## config.mk

```make
export PLATFORM = asap7
export DESIGN_NAME = picorv32_mem_misr_bridge
export DESIGN_NICKNAME = d
export VERILOG_FILES = /design/src/rtl/picorv32_mem_misr_bridge.sv
export SDC_FILE = /design/constraint.sdc
export NUM_CORES = 1
export LEC_CHECK = 0
export BUFFER_PORTS_ARGS = -buffer_cell BUFx2_ASAP7_75t_R
export CAP_MARGIN = 10
export CELL_PAD_IN_SITES_DETAIL_PLACEMENT = 1
export CELL_PAD_IN_SITES_GLOBAL_PLACEMENT = 1
export CORE_MARGIN = 2
export CORE_UTILIZATION = 47
export CORNER = TC
export CTS_CLUSTER_SIZE = 8
export DETAILED_ROUTE_END_ITERATION = 8
export GPL_TIMING_DRIVEN = 0
export PLACE_DENSITY = 0.83
export SLEW_MARGIN = 10
export SYNTH_ARGS = -nofsm -noshare
export SYNTH_HDL_FRONTEND = slang
export SYNTH_SLANG_ARGS = --single-unit
```

## constraint.sdc

```tcl
# times in ps, capacitances in fF
create_clock -name clk -period 590 [get_ports clk]
set_input_delay 88.5 -clock clk [delete_from_list [all_inputs] [get_ports clk]]
set_output_delay 88.5 -clock clk [all_outputs]
set_load 0.5 [all_outputs]
```

## src/rtl/picorv32_mem_misr_bridge.sv

```systemverilog
// picorv32_mem_misr_bridge
//
// Sits directly behind the picorv32 native memory port. Requests go to one
// of three places:
//   * a single-port synchronous RAM (word address = mem_addr[ADDR_W+1:2]),
//   * a two-word MMIO window at 0x4000_0000 holding the MISR control
//     register (0x0) and the current signature (0x4),
//   * anything else: an immediate error response that sets a sticky bus_err.
// Every completed RAM write made while the MISR is enabled is compacted into
// a 32-bit signature.
//
// Ports
//   clk, resetn          clock; synchronous active-low reset
//   mem_valid/instr/addr/wdata/wstrb   core request (wstrb == 0 is a read)
//   mem_ready, mem_rdata one-cycle response strobe and its read data
//   ram_en/we/addr/wdata RAM request, asserted for one cycle per access
//   ram_rdata            RAM read data, valid the cycle after ram_en
//   misr_en, misr_sig    MISR enable bit and current signature
//   bus_err              sticky out-of-range access flag
//
// Optional build macro MEM_FAULT_INJECT_EN adds inj_enable, inj_period and
// inj_count, and flips one pseudo-random bit of a RAM read response every
// inj_period cycles while enabled. Without the macro read data passes
// through unchanged.
//
// Parameters
//   ADDR_W    RAM word-address width (RAM spans 4*2^ADDR_W bytes)
//   LATENCY   ACCESS wait cycles before the response, 1..15
//   MISR_POLY MISR feedback polynomial
module picorv32_mem_misr_bridge #(
  parameter int unsigned ADDR_W    = 10,
  parameter int unsigned LATENCY   = 1,
  parameter logic [31:0] MISR_POLY = 32'h04C11DB7
) (
  input  logic              clk,
  input  logic              resetn,
  input  logic              mem_valid,
  input  logic              mem_instr,
  output logic              mem_ready,
  input  logic [31:0]       mem_addr,
  input  logic [31:0]       mem_wdata,
  input  logic [3:0]        mem_wstrb,
  output logic [31:0]       mem_rdata,
  output logic              ram_en,
  output logic [3:0]        ram_we,
  output logic [ADDR_W-1:0] ram_addr,
  output logic [31:0]       ram_wdata,
  input  logic [31:0]       ram_rdata,
  output logic              misr_en,
  output logic [31:0]       misr_sig,
  output logic              bus_err
`ifdef MEM_FAULT_INJECT_EN
  ,
  input  logic              inj_enable,
  input  logic [15:0]       inj_period,
  output logic [7:0]        inj_count
`endif
);

  typedef enum logic [1:0] {
    IDLE   = 2'd0,
    ACCESS = 2'd1,
    RESP   = 2'd2
  } state_t;

  localparam logic [3:0]  LAT_INIT  = 4'(LATENCY);
  // 0x4000_0000 >> 3: the window covers exactly two 32-bit words.
  localparam logic [28:0] MMIO_BASE = 29'h0800_0000;

  state_t            state_q, state_d;
  logic [3:0]        cnt_q, cnt_d;
  logic [31:0]       addr_q, addr_d;
  logic [31:0]       wdata_q, wdata_d;
  logic [3:0]        wstrb_q, wstrb_d;
  logic              ram_rd_q, ram_rd_d;
  logic              ram_wr_q, ram_wr_d;
  logic [31:0]       rdata_q, rdata_d;
  logic              mem_ready_q, mem_ready_d;
  logic              ram_en_q, ram_en_d;
  logic [3:0]        ram_we_q, ram_we_d;
  logic [ADDR_W-1:0] ram_addr_q, ram_addr_d;
  logic [31:0]       ram_wdata_q, ram_wdata_d;
  logic              misr_en_q, misr_en_d;
  logic [31:0]       misr_sig_q, misr_sig_d;
  logic              bus_err_q, bus_err_d;

  logic              in_ram;
  logic              in_mmio;
  logic              is_write;
  logic [31:0]       strb_mask;
  logic [31:0]       misr_step;
  logic [31:0]       flip_mask;

  assign in_ram   = (mem_addr[31:ADDR_W+2] == '0);
  assign in_mmio  = (mem_addr[31:3] == MMIO_BASE);
  assign is_write = |mem_wstrb;

  // Byte-lane mask of the latched write strobes.
  for (genvar gi = 0; gi < 4; gi++) begin : g_mask
    assign strb_mask[gi*8 +: 8] = {8{wstrb_q[gi]}};
  end

  assign misr_step = {misr_sig_q[30:0], 1'b0}
                   ^ (misr_sig_q[31] ? MISR_POLY : 32'h0)
                   ^ ((wdata_q & strb_mask) ^ addr_q);

  // ---------------------------------------------------------------------
  // State register
  // ---------------------------------------------------------------------
  always_ff @(posedge clk) begin
    if (!resetn) begin
      state_q     <= IDLE;
      cnt_q       <= '0;
      addr_q      <= '0;
      wdata_q     <= '0;
      wstrb_q     <= '0;
      ram_rd_q    <= 1'b0;
      ram_wr_q    <= 1'b0;
      rdata_q     <= '0;
      mem_ready_q <= 1'b0;
      ram_en_q    <= 1'b0;
      ram_we_q    <= '0;
      ram_addr_q  <= '0;
      ram_wdata_q <= '0;
      misr_en_q   <= 1'b0;
      misr_sig_q  <= '0;
      bus_err_q   <= 1'b0;
    end else begin
      state_q     <= state_d;
      cnt_q       <= cnt_d;
      addr_q      <= addr_d;
      wdata_q     <= wdata_d;
      wstrb_q     <= wstrb_d;
      ram_rd_q    <= ram_rd_d;
      ram_wr_q    <= ram_wr_d;
      rdata_q     <= rdata_d;
      mem_ready_q <= mem_ready_d;
      ram_en_q    <= ram_en_d;
      ram_we_q    <= ram_we_d;
      ram_addr_q  <= ram_addr_d;
      ram_wdata_q <= ram_wdata_d;
      misr_en_q   <= misr_en_d;
      misr_sig_q  <= misr_sig_d;
      bus_err_q   <= bus_err_d;
    end
  end

  // ---------------------------------------------------------------------
  // Next-state logic
  // ---------------------------------------------------------------------
  always_comb begin
    state_d = state_q;
    unique case (state_q)
      IDLE: begin
        if (mem_valid) begin
          state_d = in_ram ? ACCESS : RESP;
        end
      end
      ACCESS: begin
        if (cnt_q == 4'd1) begin
          state_d = RESP;
        end
      end
      RESP: begin
        state_d = IDLE;
      end
      default: begin
        state_d = IDLE;
      end
    endcase
  end

  // ---------------------------------------------------------------------
  // Output / datapath logic
  // ---------------------------------------------------------------------
  always_comb begin
    cnt_d       = cnt_q;
    addr_d      = addr_q;
    wdata_d     = wdata_q;
    wstrb_d     = wstrb_q;
    ram_rd_d    = ram_rd_q;
    ram_wr_d    = ram_wr_q;
    rdata_d     = rdata_q;
    mem_ready_d = 1'b0;
    ram_en_d    = 1'b0;
    ram_we_d    = '0;
    ram_addr_d  = ram_addr_q;
    ram_wdata_d = ram_wdata_q;
    misr_en_d   = misr_en_q;
    misr_sig_d  = misr_sig_q;
    bus_err_d   = bus_err_q;

    unique case (state_q)
      IDLE: begin
        if (mem_valid) begin
          addr_d   = mem_addr;
          wdata_d  = mem_wdata;
          wstrb_d  = mem_wstrb;
          ram_rd_d = 1'b0;
          ram_wr_d = 1'b0;
          rdata_d  = '0;
          if (in_ram) begin
            ram_en_d    = 1'b1;
            ram_we_d    = mem_wstrb;
            ram_addr_d  = mem_addr[ADDR_W+1:2];
            ram_wdata_d = mem_wdata;
            cnt_d       = LAT_INIT;
            ram_rd_d    = ~is_write;
            // Fetches are reads; the instr term only guards against a
            // malformed fetch-with-strobes ever reaching the MISR.
            ram_wr_d    = is_write & ~mem_instr;
          end else if (in_mmio) begin
            mem_ready_d = 1'b1;
            if (is_write) begin
              // Only the control word is writable; bit1 is a self-clearing
              // "clear signature" command and is not stored.
              if (!mem_addr[2] && mem_wstrb[0]) begin
                misr_en_d = mem_wdata[0];
                if (mem_wdata[1]) begin
                  misr_sig_d = '0;
                end
              end
            end else begin
              rdata_d = mem_addr[2] ? misr_sig_q : {31'b0, misr_en_q};
            end
          end else begin
            mem_ready_d = 1'b1;
            bus_err_d   = 1'b1;
          end
        end
      end
      ACCESS: begin
        cnt_d = cnt_q - 4'd1;
        if (cnt_q == 4'd1) begin
          mem_ready_d = 1'b1;
        end
      end
      RESP: begin
        if (ram_wr_q && misr_en_q) begin
          misr_sig_d = misr_step;
        end
      end
      default: begin
      end
    endcase
  end

  // ---------------------------------------------------------------------
  // Optional read-data fault injection
  // ---------------------------------------------------------------------
`ifdef MEM_FAULT_INJECT_EN
  logic [31:0] rng_q, rng_d;
  logic [15:0] per_cnt_q, per_cnt_d;
  logic        pend_q, pend_d;
  logic [7:0]  inj_cnt_q, inj_cnt_d;
  logic [31:0] rng_s1;
  logic [31:0] rng_s2;
  logic        inj_tick;
  logic        inj_fire;

  always_ff @(posedge clk) begin
    if (!resetn) begin
      rng_q     <= 32'h12345678;
      per_cnt_q <= '0;
      pend_q    <= 1'b0;
      inj_cnt_q <= '0;
    end else begin
      rng_q     <= rng_d;
      per_cnt_q <= per_cnt_d;
      pend_q    <= pend_d;
      inj_cnt_q <= inj_cnt_d;
    end
  end

  always_comb begin
    rng_s1 = rng_q ^ (rng_q << 13);
    rng_s2 = rng_s1 ^ (rng_s1 >> 17);
    rng_d  = rng_s2 ^ (rng_s2 << 5);

    inj_tick  = 1'b0;
    per_cnt_d = per_cnt_q + 16'd1;
    if (!inj_enable || inj_period == 16'd0) begin
      per_cnt_d = '0;
    end else if (per_cnt_q >= inj_period - 16'd1) begin
      per_cnt_d = '0;
      inj_tick  = 1'b1;
    end

    // A tick arms the flip; the next RAM read response consumes it.
    inj_fire  = pend_q && (state_q == RESP) && ram_rd_q;
    pend_d    = (pend_q && !inj_fire) || inj_tick;
    inj_cnt_d = inj_cnt_q;
    if (inj_fire && inj_cnt_q != 8'hFF) begin
      inj_cnt_d = inj_cnt_q + 8'd1;
    end
    flip_mask = inj_fire ? (32'h1 << rng_q[4:0]) : 32'h0;
  end

  assign inj_count = inj_cnt_q;
`else
  assign flip_mask = 32'h0;
`endif

  // RAM read data arrives in the same cycle as the response strobe, so it
  // is forwarded from the RAM's own output register rather than re-timed.
  assign mem_rdata = (mem_ready_q && ram_rd_q) ? (ram_rdata ^ flip_mask) : rdata_q;
  assign mem_ready = mem_ready_q;
  assign ram_en    = ram_en_q;
  assign ram_we    = ram_we_q;
  assign ram_addr  = ram_addr_q;
  assign ram_wdata = ram_wdata_q;
  assign misr_en   = misr_en_q;
  assign misr_sig  = misr_sig_q;
  assign bus_err   = bus_err_q;

endmodule
```

# Word level (Yosys, flattened, before mapping)
# Cells that the tools add are included.
dict set report totals {
  elab_cells 85
  reg_bits 190
  output_inout_bits 114
  input_bits 104
}
dict set report classes {
  n_reduce_logical 18
  add_sub_neg 1
  muxes 28
  bitwise_logic 9
  eq_ne 13
}
# cell count
set op_table {}
lappend op_table {{$mux W32} 12}
lappend op_table {{$pmux W32 S2} 1}
lappend op_table {{$xor A32 B32 Y32} 2}
lappend op_table {{$and A32 B32 Y32} 1}
lappend op_table {{$xor A32 B27 Y32} 1}
lappend op_table {{$eq A29 B28 Y1 const B} 1}
lappend op_table {{$mux W27} 1}
lappend op_table {{$logic_not A20 Y1} 1}
lappend op_table {{$ne A2 B2 Y1 const B} 9}
lappend op_table {{$reduce_and A3 Y1} 3}
lappend op_table {{$mux W4} 2}
lappend op_table {{$pmux W4 S2} 1}
lappend op_table {{$reduce_and A4 Y1} 2}
lappend op_table {{$reduce_and A8 Y1} 1}
lappend op_table {{$mux W1} 6}
lappend op_table {{$mux W2} 3}
lappend op_table {{$reduce_and A6 Y1} 1}
lappend op_table {{$eq A4 B1 Y1 const B} 1}
lappend op_table {{$not A1 Y1} 4}
lappend op_table {{$pmux W2 S2} 1}
lappend op_table {{$reduce_and A2 Y1} 2}
lappend op_table {{$reduce_bool A2 Y1} 2}
lappend op_table {{$reduce_or A4 Y1} 1}
lappend op_table {{$sub A4 B1 Y4 const B} 1}
lappend op_table {{7 further kinds} 9}

# Longest topological paths before layout
# Gate-level depths: netlist of the first run.
dict set report logic_depth {
  word_depth 8
  mapped_depth 7
  ltp_nobuf 5
}

# Least setup slack after synthesis of the first run
# No wires, ideal clock.
dict set report synth_path {
  kind {in2reg}
  start {in mem_addr[29]}
  end {reg ram_addr_q[0], in the netlist ram_addr[0]}
  n_path_buf 2
  arrival_ps 295.4
  required_ps 569.9
  stages 7
  setup_time_ps 20.1
  path_slack_ps 274.5
  cell_sequence {OR4x1 -> OR3x1 -> OR4x1 -> BUFx3 -> BUFx3 -> NAND2x1 -> OA211x2}
}
dict set report synth_between {
  elab_chain_len 2
}
# element line_no
set synth_lines {}
lappend synth_lines {{start: declaration} 40} ;# input logic [31:0] mem_addr,
lappend synth_lines {{$logic_not A20 Y1} 94} ;# assign in_ram = (mem_addr[31:ADDR_W+2] == '0);
lappend synth_lines {{$reduce_and A3 Y1 (no source line)} --}
lappend synth_lines {{end signal: assignment} 140} ;# ram_addr_q <= ram_addr_d;
lappend synth_lines {{end: declaration} 81} ;# logic [ADDR_W-1:0] ram_addr_q, ram_addr_d;
# Every way passes these cells.
# A chain may end at the register's enable or synchronous reset.

# Final worst setup path of the first run
dict set report layout_path {
  start {reg mem_ready_q, in the netlist mem_ready}
  end {out mem_rdata[7]}
}
dict set report layout_between {
  elab_chain_len 2
}
# element line_no
set layout_lines {}
lappend layout_lines {{start: declaration} 78} ;# logic mem_ready_q, mem_ready_d;
lappend layout_lines {{start signal: assignment} 137} ;# mem_ready_q <= mem_ready_d;
lappend layout_lines {{$logic_and A1 B1 Y1} 306} ;# assign mem_rdata = (mem_ready_q && ram_rd_q) ? (ram_rdata ^ flip_mask) : rdata_q;
lappend layout_lines {{$mux W32} 306}
lappend layout_lines {{end: declaration} 43} ;# output logic [31:0] mem_rdata,
# Every way passes these cells.

==> results_dict.tcl, run 1 <==
set metrics [dict create \
    die_height_um 20.8 \
    m4_length_um 322 \
    skew_ps 7.18 \
    grt_pass1_vias 9011 \
    grt_start_max_net_pins 20 \
    core-area_um2 276 \
    drtAntennaViolNets 0 \
    crit_fanout 10 \
    cts_tree "built" \
    final_nets 1319 \
    cts_setup_buffers 0 \
    end_kind "output pin" \
    synth_cells 979 \
    area_growth_pct 19.6 \
    grt_usage 0.0940 \
    status "complete, no violations" \
    io_buffers 217 \
    cts_hold_buf 0 \
    vias_per_cell 7.04 \
    drv_cap 0 \
    yosysUniqueCellTypes 27 \
    post-route-min-period_ps 409 \
    dpl.hpwl_um 2770 \
    clockBufferDepth 2 \
    power_mw 0.839 \
    h-tree-depth 4 \
    p_per_area_nw_per_um2 5290 \
    min_period_over_period 0.693 \
    crit_family "buffers and inverters" \
    m3_wirelength_um 1530 \
    path_class "flip-flop to output pin" \
    ys_seq_area_frac 0.418 \
    cts_root_buffer "BUFx4" \
    ir_drop_v 0.00226 \
    wl_m2_um 1330 \
    die_w_um 20.8 \
    path_buf_inv 2 \
    row_count 61 \
    grt_first_pass_wirelength_um 5120 \
    slowest_delay_ps 58 \
    numCtsBuffers 17 \
    fmaxAchievable_mhz 2440 \
    layout_setup_ws_ps 181 \
    critical-path-slowest-cell "BUFx2" \
    ys_ff_latch 190 \
    rsz0062_at_grt "false" \
    place.gp.congestion 0.573 \
    slew_headroom 0.687 \
    fill_cells 1977 \
    path_clk_slew_ps 21 \
    drt-initial-drc-count 200 \
    tns_ps 0 \
    drt_pass1_iterations 4 \
    p_leak_nw 159 \
    syn-cell-area_um2 133 \
    wl_um 3420 \
    tightest_slew_ps 100 \
    clock_latency_ps 89 \
    slew_viol_final 0 \
    io_pins 218 \
    dp_worst_setup_slack_ps 229 \
    cp-start-kind "flip-flop" \
    drive_above_1_share 0.520 \
    wire_per_inst_um 2.53 \
    cts-resized-gates 0 \
    initial_utilization 0.481 \
    grt-ovfl-total 0 \
    yosysWarnings 1 \
    drcViolationCount 0 \
    syn_area_per_cell_um2 0.135 \
    arrival_ps 321 \
    synthesis.nets 1083 \
    hold_path.class "primary input to flip-flop" \
    cts_sinks 190 \
    crit_chain "NOR2x1, BUFx2, NOR2x1, AO21x1, BUFx2" \
    finalSetupViolCount 0 \
    hold_viol_final 0 \
    dieArea_um2 433 \
    required_ps 501 \
    vias 9508 \
    antennaDiodeCount 0 \
]
[where the power goes]
part | switching [mW] | internal, mW | total, mW | leakage [nW]
Sequential | 0.0109 | 0.396 | 0.407 | 42.1
Combinational | 0.0469 | 0.0587 | 0.106 | 108
Clock | 0.167 | 0.160 | 0.326 | 8.21
[metrics by stage]
| stage | instance area, um^2 | hold slack, ps | std cells | utilization |
|---|---|---|---|---|
| after detailed placement | 152 | 56.3 | 1318 | 0.551 |
| after global placement | 152 | 55.7 | 1318 | 0.551 |
| after CTS | 159 | 20.2 | 1350 | 0.575 |
| after global routing | 159 | 16.6 | 1350 | 0.575 |
| after floorplan | 133 | 54.2 | 979 | - |
| final | 159 | 22.3 | 1350 | 0.575 |
[layer usage]
metal  track usage  vias to the layer above  share of wire
M5          0.0439                        2          0.069
M6               0                        0              0
M2           0.202                     5148           0.39
M1               -                     3712              -
M4          0.0378                      147          0.094
M3           0.178                      499           0.45
M7               0                        -              0
[worst paths after layout]
kind | slack [ps] | cells after the start | start | to
worst max-delay path | 181 | 5 | mem_ready | mem_rdata[7]
worst min-delay path | 22 | 2 | mem_wstrb[1] | ram_we[1]
worst max register to register | 278 | 7 | state_q[0] | rdata_q[23]
worst min register to register | 56 | 1 | cnt_q[0] | cnt_q[0]
[registers in the layout, summed over array words and instances, names as in the netlist, 10 cells and up]
register / count
ram_wdata: 32
ram_addr: 10
wdata_q: 32
misr_sig: 32
rdata_q: 32
addr_q: 32
[area by class of cell]
| class | instances | area [um^2] | share of cell area |
|---|---|---|---|
| multi-input combinational | 623 | 66.5 | 0.419 |
| clock buffer | 19 | 4.01 | 0.0253 |
| clock inverter | 13 | 2.55 | 0.0161 |
| inverter | 92 | 4.02 | 0.0254 |
| buffer | 74 | 6.72 | 0.0424 |
| tap | 122 | 3.56 | 0.0224 |
| timing repair buffer | 217 | 15.8 | 0.0998 |
| sequential | 190 | 55.4 | 0.349 |
[cell usage after synthesis]
library cell | n | share of area
AND2x2 | 71 | 0.047
AND3x1 | 34 | 0.022
AND4x1 | 3 | 0.0023
AND5x1 | 2 | 0.0018
AO21x1 | 38 | 0.025
AO21x2 | 30 | 0.023
AO22x2 | 1 | 0.0011
AOI21x1 | 5 | 0.0044
BUFx12f | 5 | 0.0099
BUFx2 | 55 | 0.030
BUFx3 | 11 | 0.0073
BUFx6f | 3 | 0.0033
DFFHQNx1 | 190 | 0.42
INVx1 | 92 | 0.030
NAND2x1 | 114 | 0.075
NAND3x1 | 1 | 0.0012
NOR2x1 | 52 | 0.034
NOR2x2 | 1 | 0.0011
OA211x2 | 113 | 0.099
OA21x2 | 4 | 0.0031
OAI21x1 | 4 | 0.0035
OAI22x1 | 31 | 0.034
OR2x2 | 18 | 0.012
OR3x1 | 9 | 0.0059
OR4x1 | 14 | 0.011
OR5x1 | 1 | 0.00088
XNOR2x2 | 77 | 0.093
[logic make-up (layout without fill, tap and decap cells)]
kind of cell              Yosys count  after routing  share of synthesized area
buffers and inverters             166            415                     0.0810
xor gates and xnor gates           77             77                     0.0931
AOI/OAI and AO/OA                 226            226                      0.194
DFF                               190            190                      0.418
and+or+nand+nor                   320            320                      0.215
[cell usage in the layout, fill, tap and decap left out, types with 2 or more instances in the layout]
cell       instances
CKINVDCx8          3
INVx6              6
XNOR2x2           77
OAI22x1           31
OR3x1              9
OA21x2             4
BUFx10            17
BUFx3             11
OA211x2          113
OR4x1             14
OAI21x1            4
AOI21x1            5
AND4x1             3
AND5x1             2
NOR2x1            52
AND3x1            34
NAND2x1          114
DFFHQNx1         190
BUFx6f             3
AO21x2            30
BUFx2            272
BUFx12f            5
INVx1             92
AO21x1            38
AND2x2            71
OR2x2             18
Note: power is estimated with default switching activity, not from simulation.
==> run 2: changes to the inputs <==
CORE_UTILIZATION = 44   (was 47)
PLACE_DENSITY = 0.78   (was 0.83)
clock period = 397 ps   (was 590 ps; I/O delays follow)
==> run 2 against run 1 <==
Non-clock buffer count grew 38. Die area increased by 5.5%. First-iteration DRC count decreased by 9.5%. Sequential power increased by 49%. Routed wire length rose by 3.8%. Hold slack worse by 18 ps. Via count is 0.59% higher. Sequential cell count stayed put. Core utilization shrank 2.3 points. Register-to-register slack lost 190 ps.
==> results_dict.tcl, run 2 (synthesis gave the netlist of run 1 again) <==
set metrics [dict create \
    status "complete, no violations" \
    crit_top_cell "BUFx2" \
    slew_viol_final 0 \
    area_growth_pct 22.4 \
    tightest_slew_ps 85.3 \
    io_buffers 217 \
    crit_fanout 10 \
    holdPathStages 2 \
    crit_chain "NOR2x2, BUFx2, NOR2x1, AO21x1, BUFx2" \
    path_buf_inv 2 \
    cts_sinks 190 \
    drive_above_1_share 0.535 \
    drcViolationCount 0 \
    m2_usage 0.195 \
    clock_latency_ps 89 \
    dpl.hpwl_um 2840 \
    p_leak_nw 162 \
    use_m3 0.175 \
    cts_root_buffer "BUFx4" \
    drv_cap 0 \
    vias 9564 \
    slowest_delay_ps 64 \
    grt_pass1_vias 9173 \
    vias_per_cell 6.87 \
    required_ps 337 \
    drt-initial-drc-count 181 \
    clockBufferDepth 2 \
    use_m4 0.0397 \
    gr-max-usage-layer "M2" \
    post-route-min-period_ps 361 \
    path_class "flip-flop to output pin" \
    ir_drop_v 0.00284 \
    place.gp.congestion 0.582 \
    wire_per_inst_um 2.55 \
    io_pins 218 \
    path_depth 5 \
    p_per_area_nw_per_um2 7870 \
    fmaxAchievable_mhz 2770 \
    grt-ovfl-total 0 \
    grt_usage 0.0907 \
    crit_family "buffers and inverters" \
    final_nets 1357 \
    cp-start-kind "flip-flop" \
    die_w_um 21.4 \
    cts_setup_buffers 0 \
    final_common_cell "BUFx2" \
    final_cell_area_um2 162 \
    die_height_um 21.4 \
    slew_headroom 0.733 \
    wl_um 3550 \
    initial_utilization 0.451 \
    finalSetupViolCount 0 \
    fin_util 0.552 \
    min_period_over_period 0.910 \
    r2r_cells 7 \
    drt_pass1_iterations 4 \
    end_kind "output pin" \
    row_count 63 \
    antennaDiodeCount 0 \
    hold_path.class "primary input to flip-flop" \
    final_cell_mix "311 x BUFx2, 190 x DFFHQNx1, 114 x NAND2x1" \
    skew_ps 7.84 \
    path_clk_slew_ps 19 \
    cts_tree "built" \
    grt_start_max_net_pins 19 \
    arrival_ps 302 \
    dieArea_um2 456 \
    rsz0062_at_grt "false" \
    fill_cells 2070 \
    grt_first_pass_wirelength_um 5190 \
    multi_input_area_um2 66.6 \
    h-tree-depth 4 \
    core-area_um2 294 \
    postPlaceCellArea_um2 152 \
    hold_viol_final 0 \
    drtAntennaViolNets 0 \
    tns_ps 0 \
    seq_area_um2 55.4 \
    numCtsBuffers 17 \
    critical-path-slowest-cell "DFFHQNx1" \
]
-- run 2: area by class of cell --
class,instances,area share
Buffer,74,0.0414
Timing Repair Buffer,255,0.114
Tap cell,126,0.0226
Clock buffer,22,0.0291
Multi-Input combinational cell,623,0.410
Sequential cell,190,0.341
Inverter,92,0.0248
Clock inverter,10,0.0164
-- run 2: layer usage --
metal | vias up | part of all wire | wire length (um)
M1 | 3788 | - | -
M2 | 5138 | 0.40 | 1410
M3 | 495 | 0.46 | 1620
M4 | 143 | 0.092 | 326
M5 | 0 | 0.052 | 186
M6 | 0 | 0 | 0
M7 | - | 0 | 0
-- run 2: final timing paths --
check / startpoint / endpoint / slack [ps]
max: mem_ready / mem_rdata[3] / 36
min: mem_addr[13] / addr_q[13] / 5
max reg2reg: state_q[0] / rdata_q[25] / 87
min reg2reg: cnt_q[0] / cnt_q[0] / 58
-- run 2: where the power goes --
part           switching, mW  internal (mW)
sequential            0.0162          0.588
combinational         0.0715         0.0920
clock                  0.240          0.269
total                  0.328          0.949
-- run 2: worst reg2reg max path, stage by stage, from the launching register on --
cell and delay (ps):
DFFHQNx1 50, BUFx2 32, NAND3x1 33, OR3x1 38, OR4x1 56, BUFx3 42, OAI22x1 21, AND2x2 24
-- run 2: metrics by stage --
stage / instances / power, mW / worst slack (ps) / hold WS [ps]
after floorplan: 979 / 0.742 / 110 / 54.2
after global placement: 1322 / 0.781 / 65.6 / 55.7
after detailed placement: 1322 / 0.783 / 65.7 / 58.4
after CTS: 1359 / 1.28 / 9.02 / 0.185
after global routing: 1392 / 1.30 / 18.3 / 0.0216
final: 1392 / 1.28 / 35.8 / 4.64
-- run 2: timing repair --
item                                   in CTS  in global routing
endpoints found under the hold margin       5                 54
gates resized for setup                     0                  1
hold buffers                                5                 33
setup endpoints to repair                   0                 11
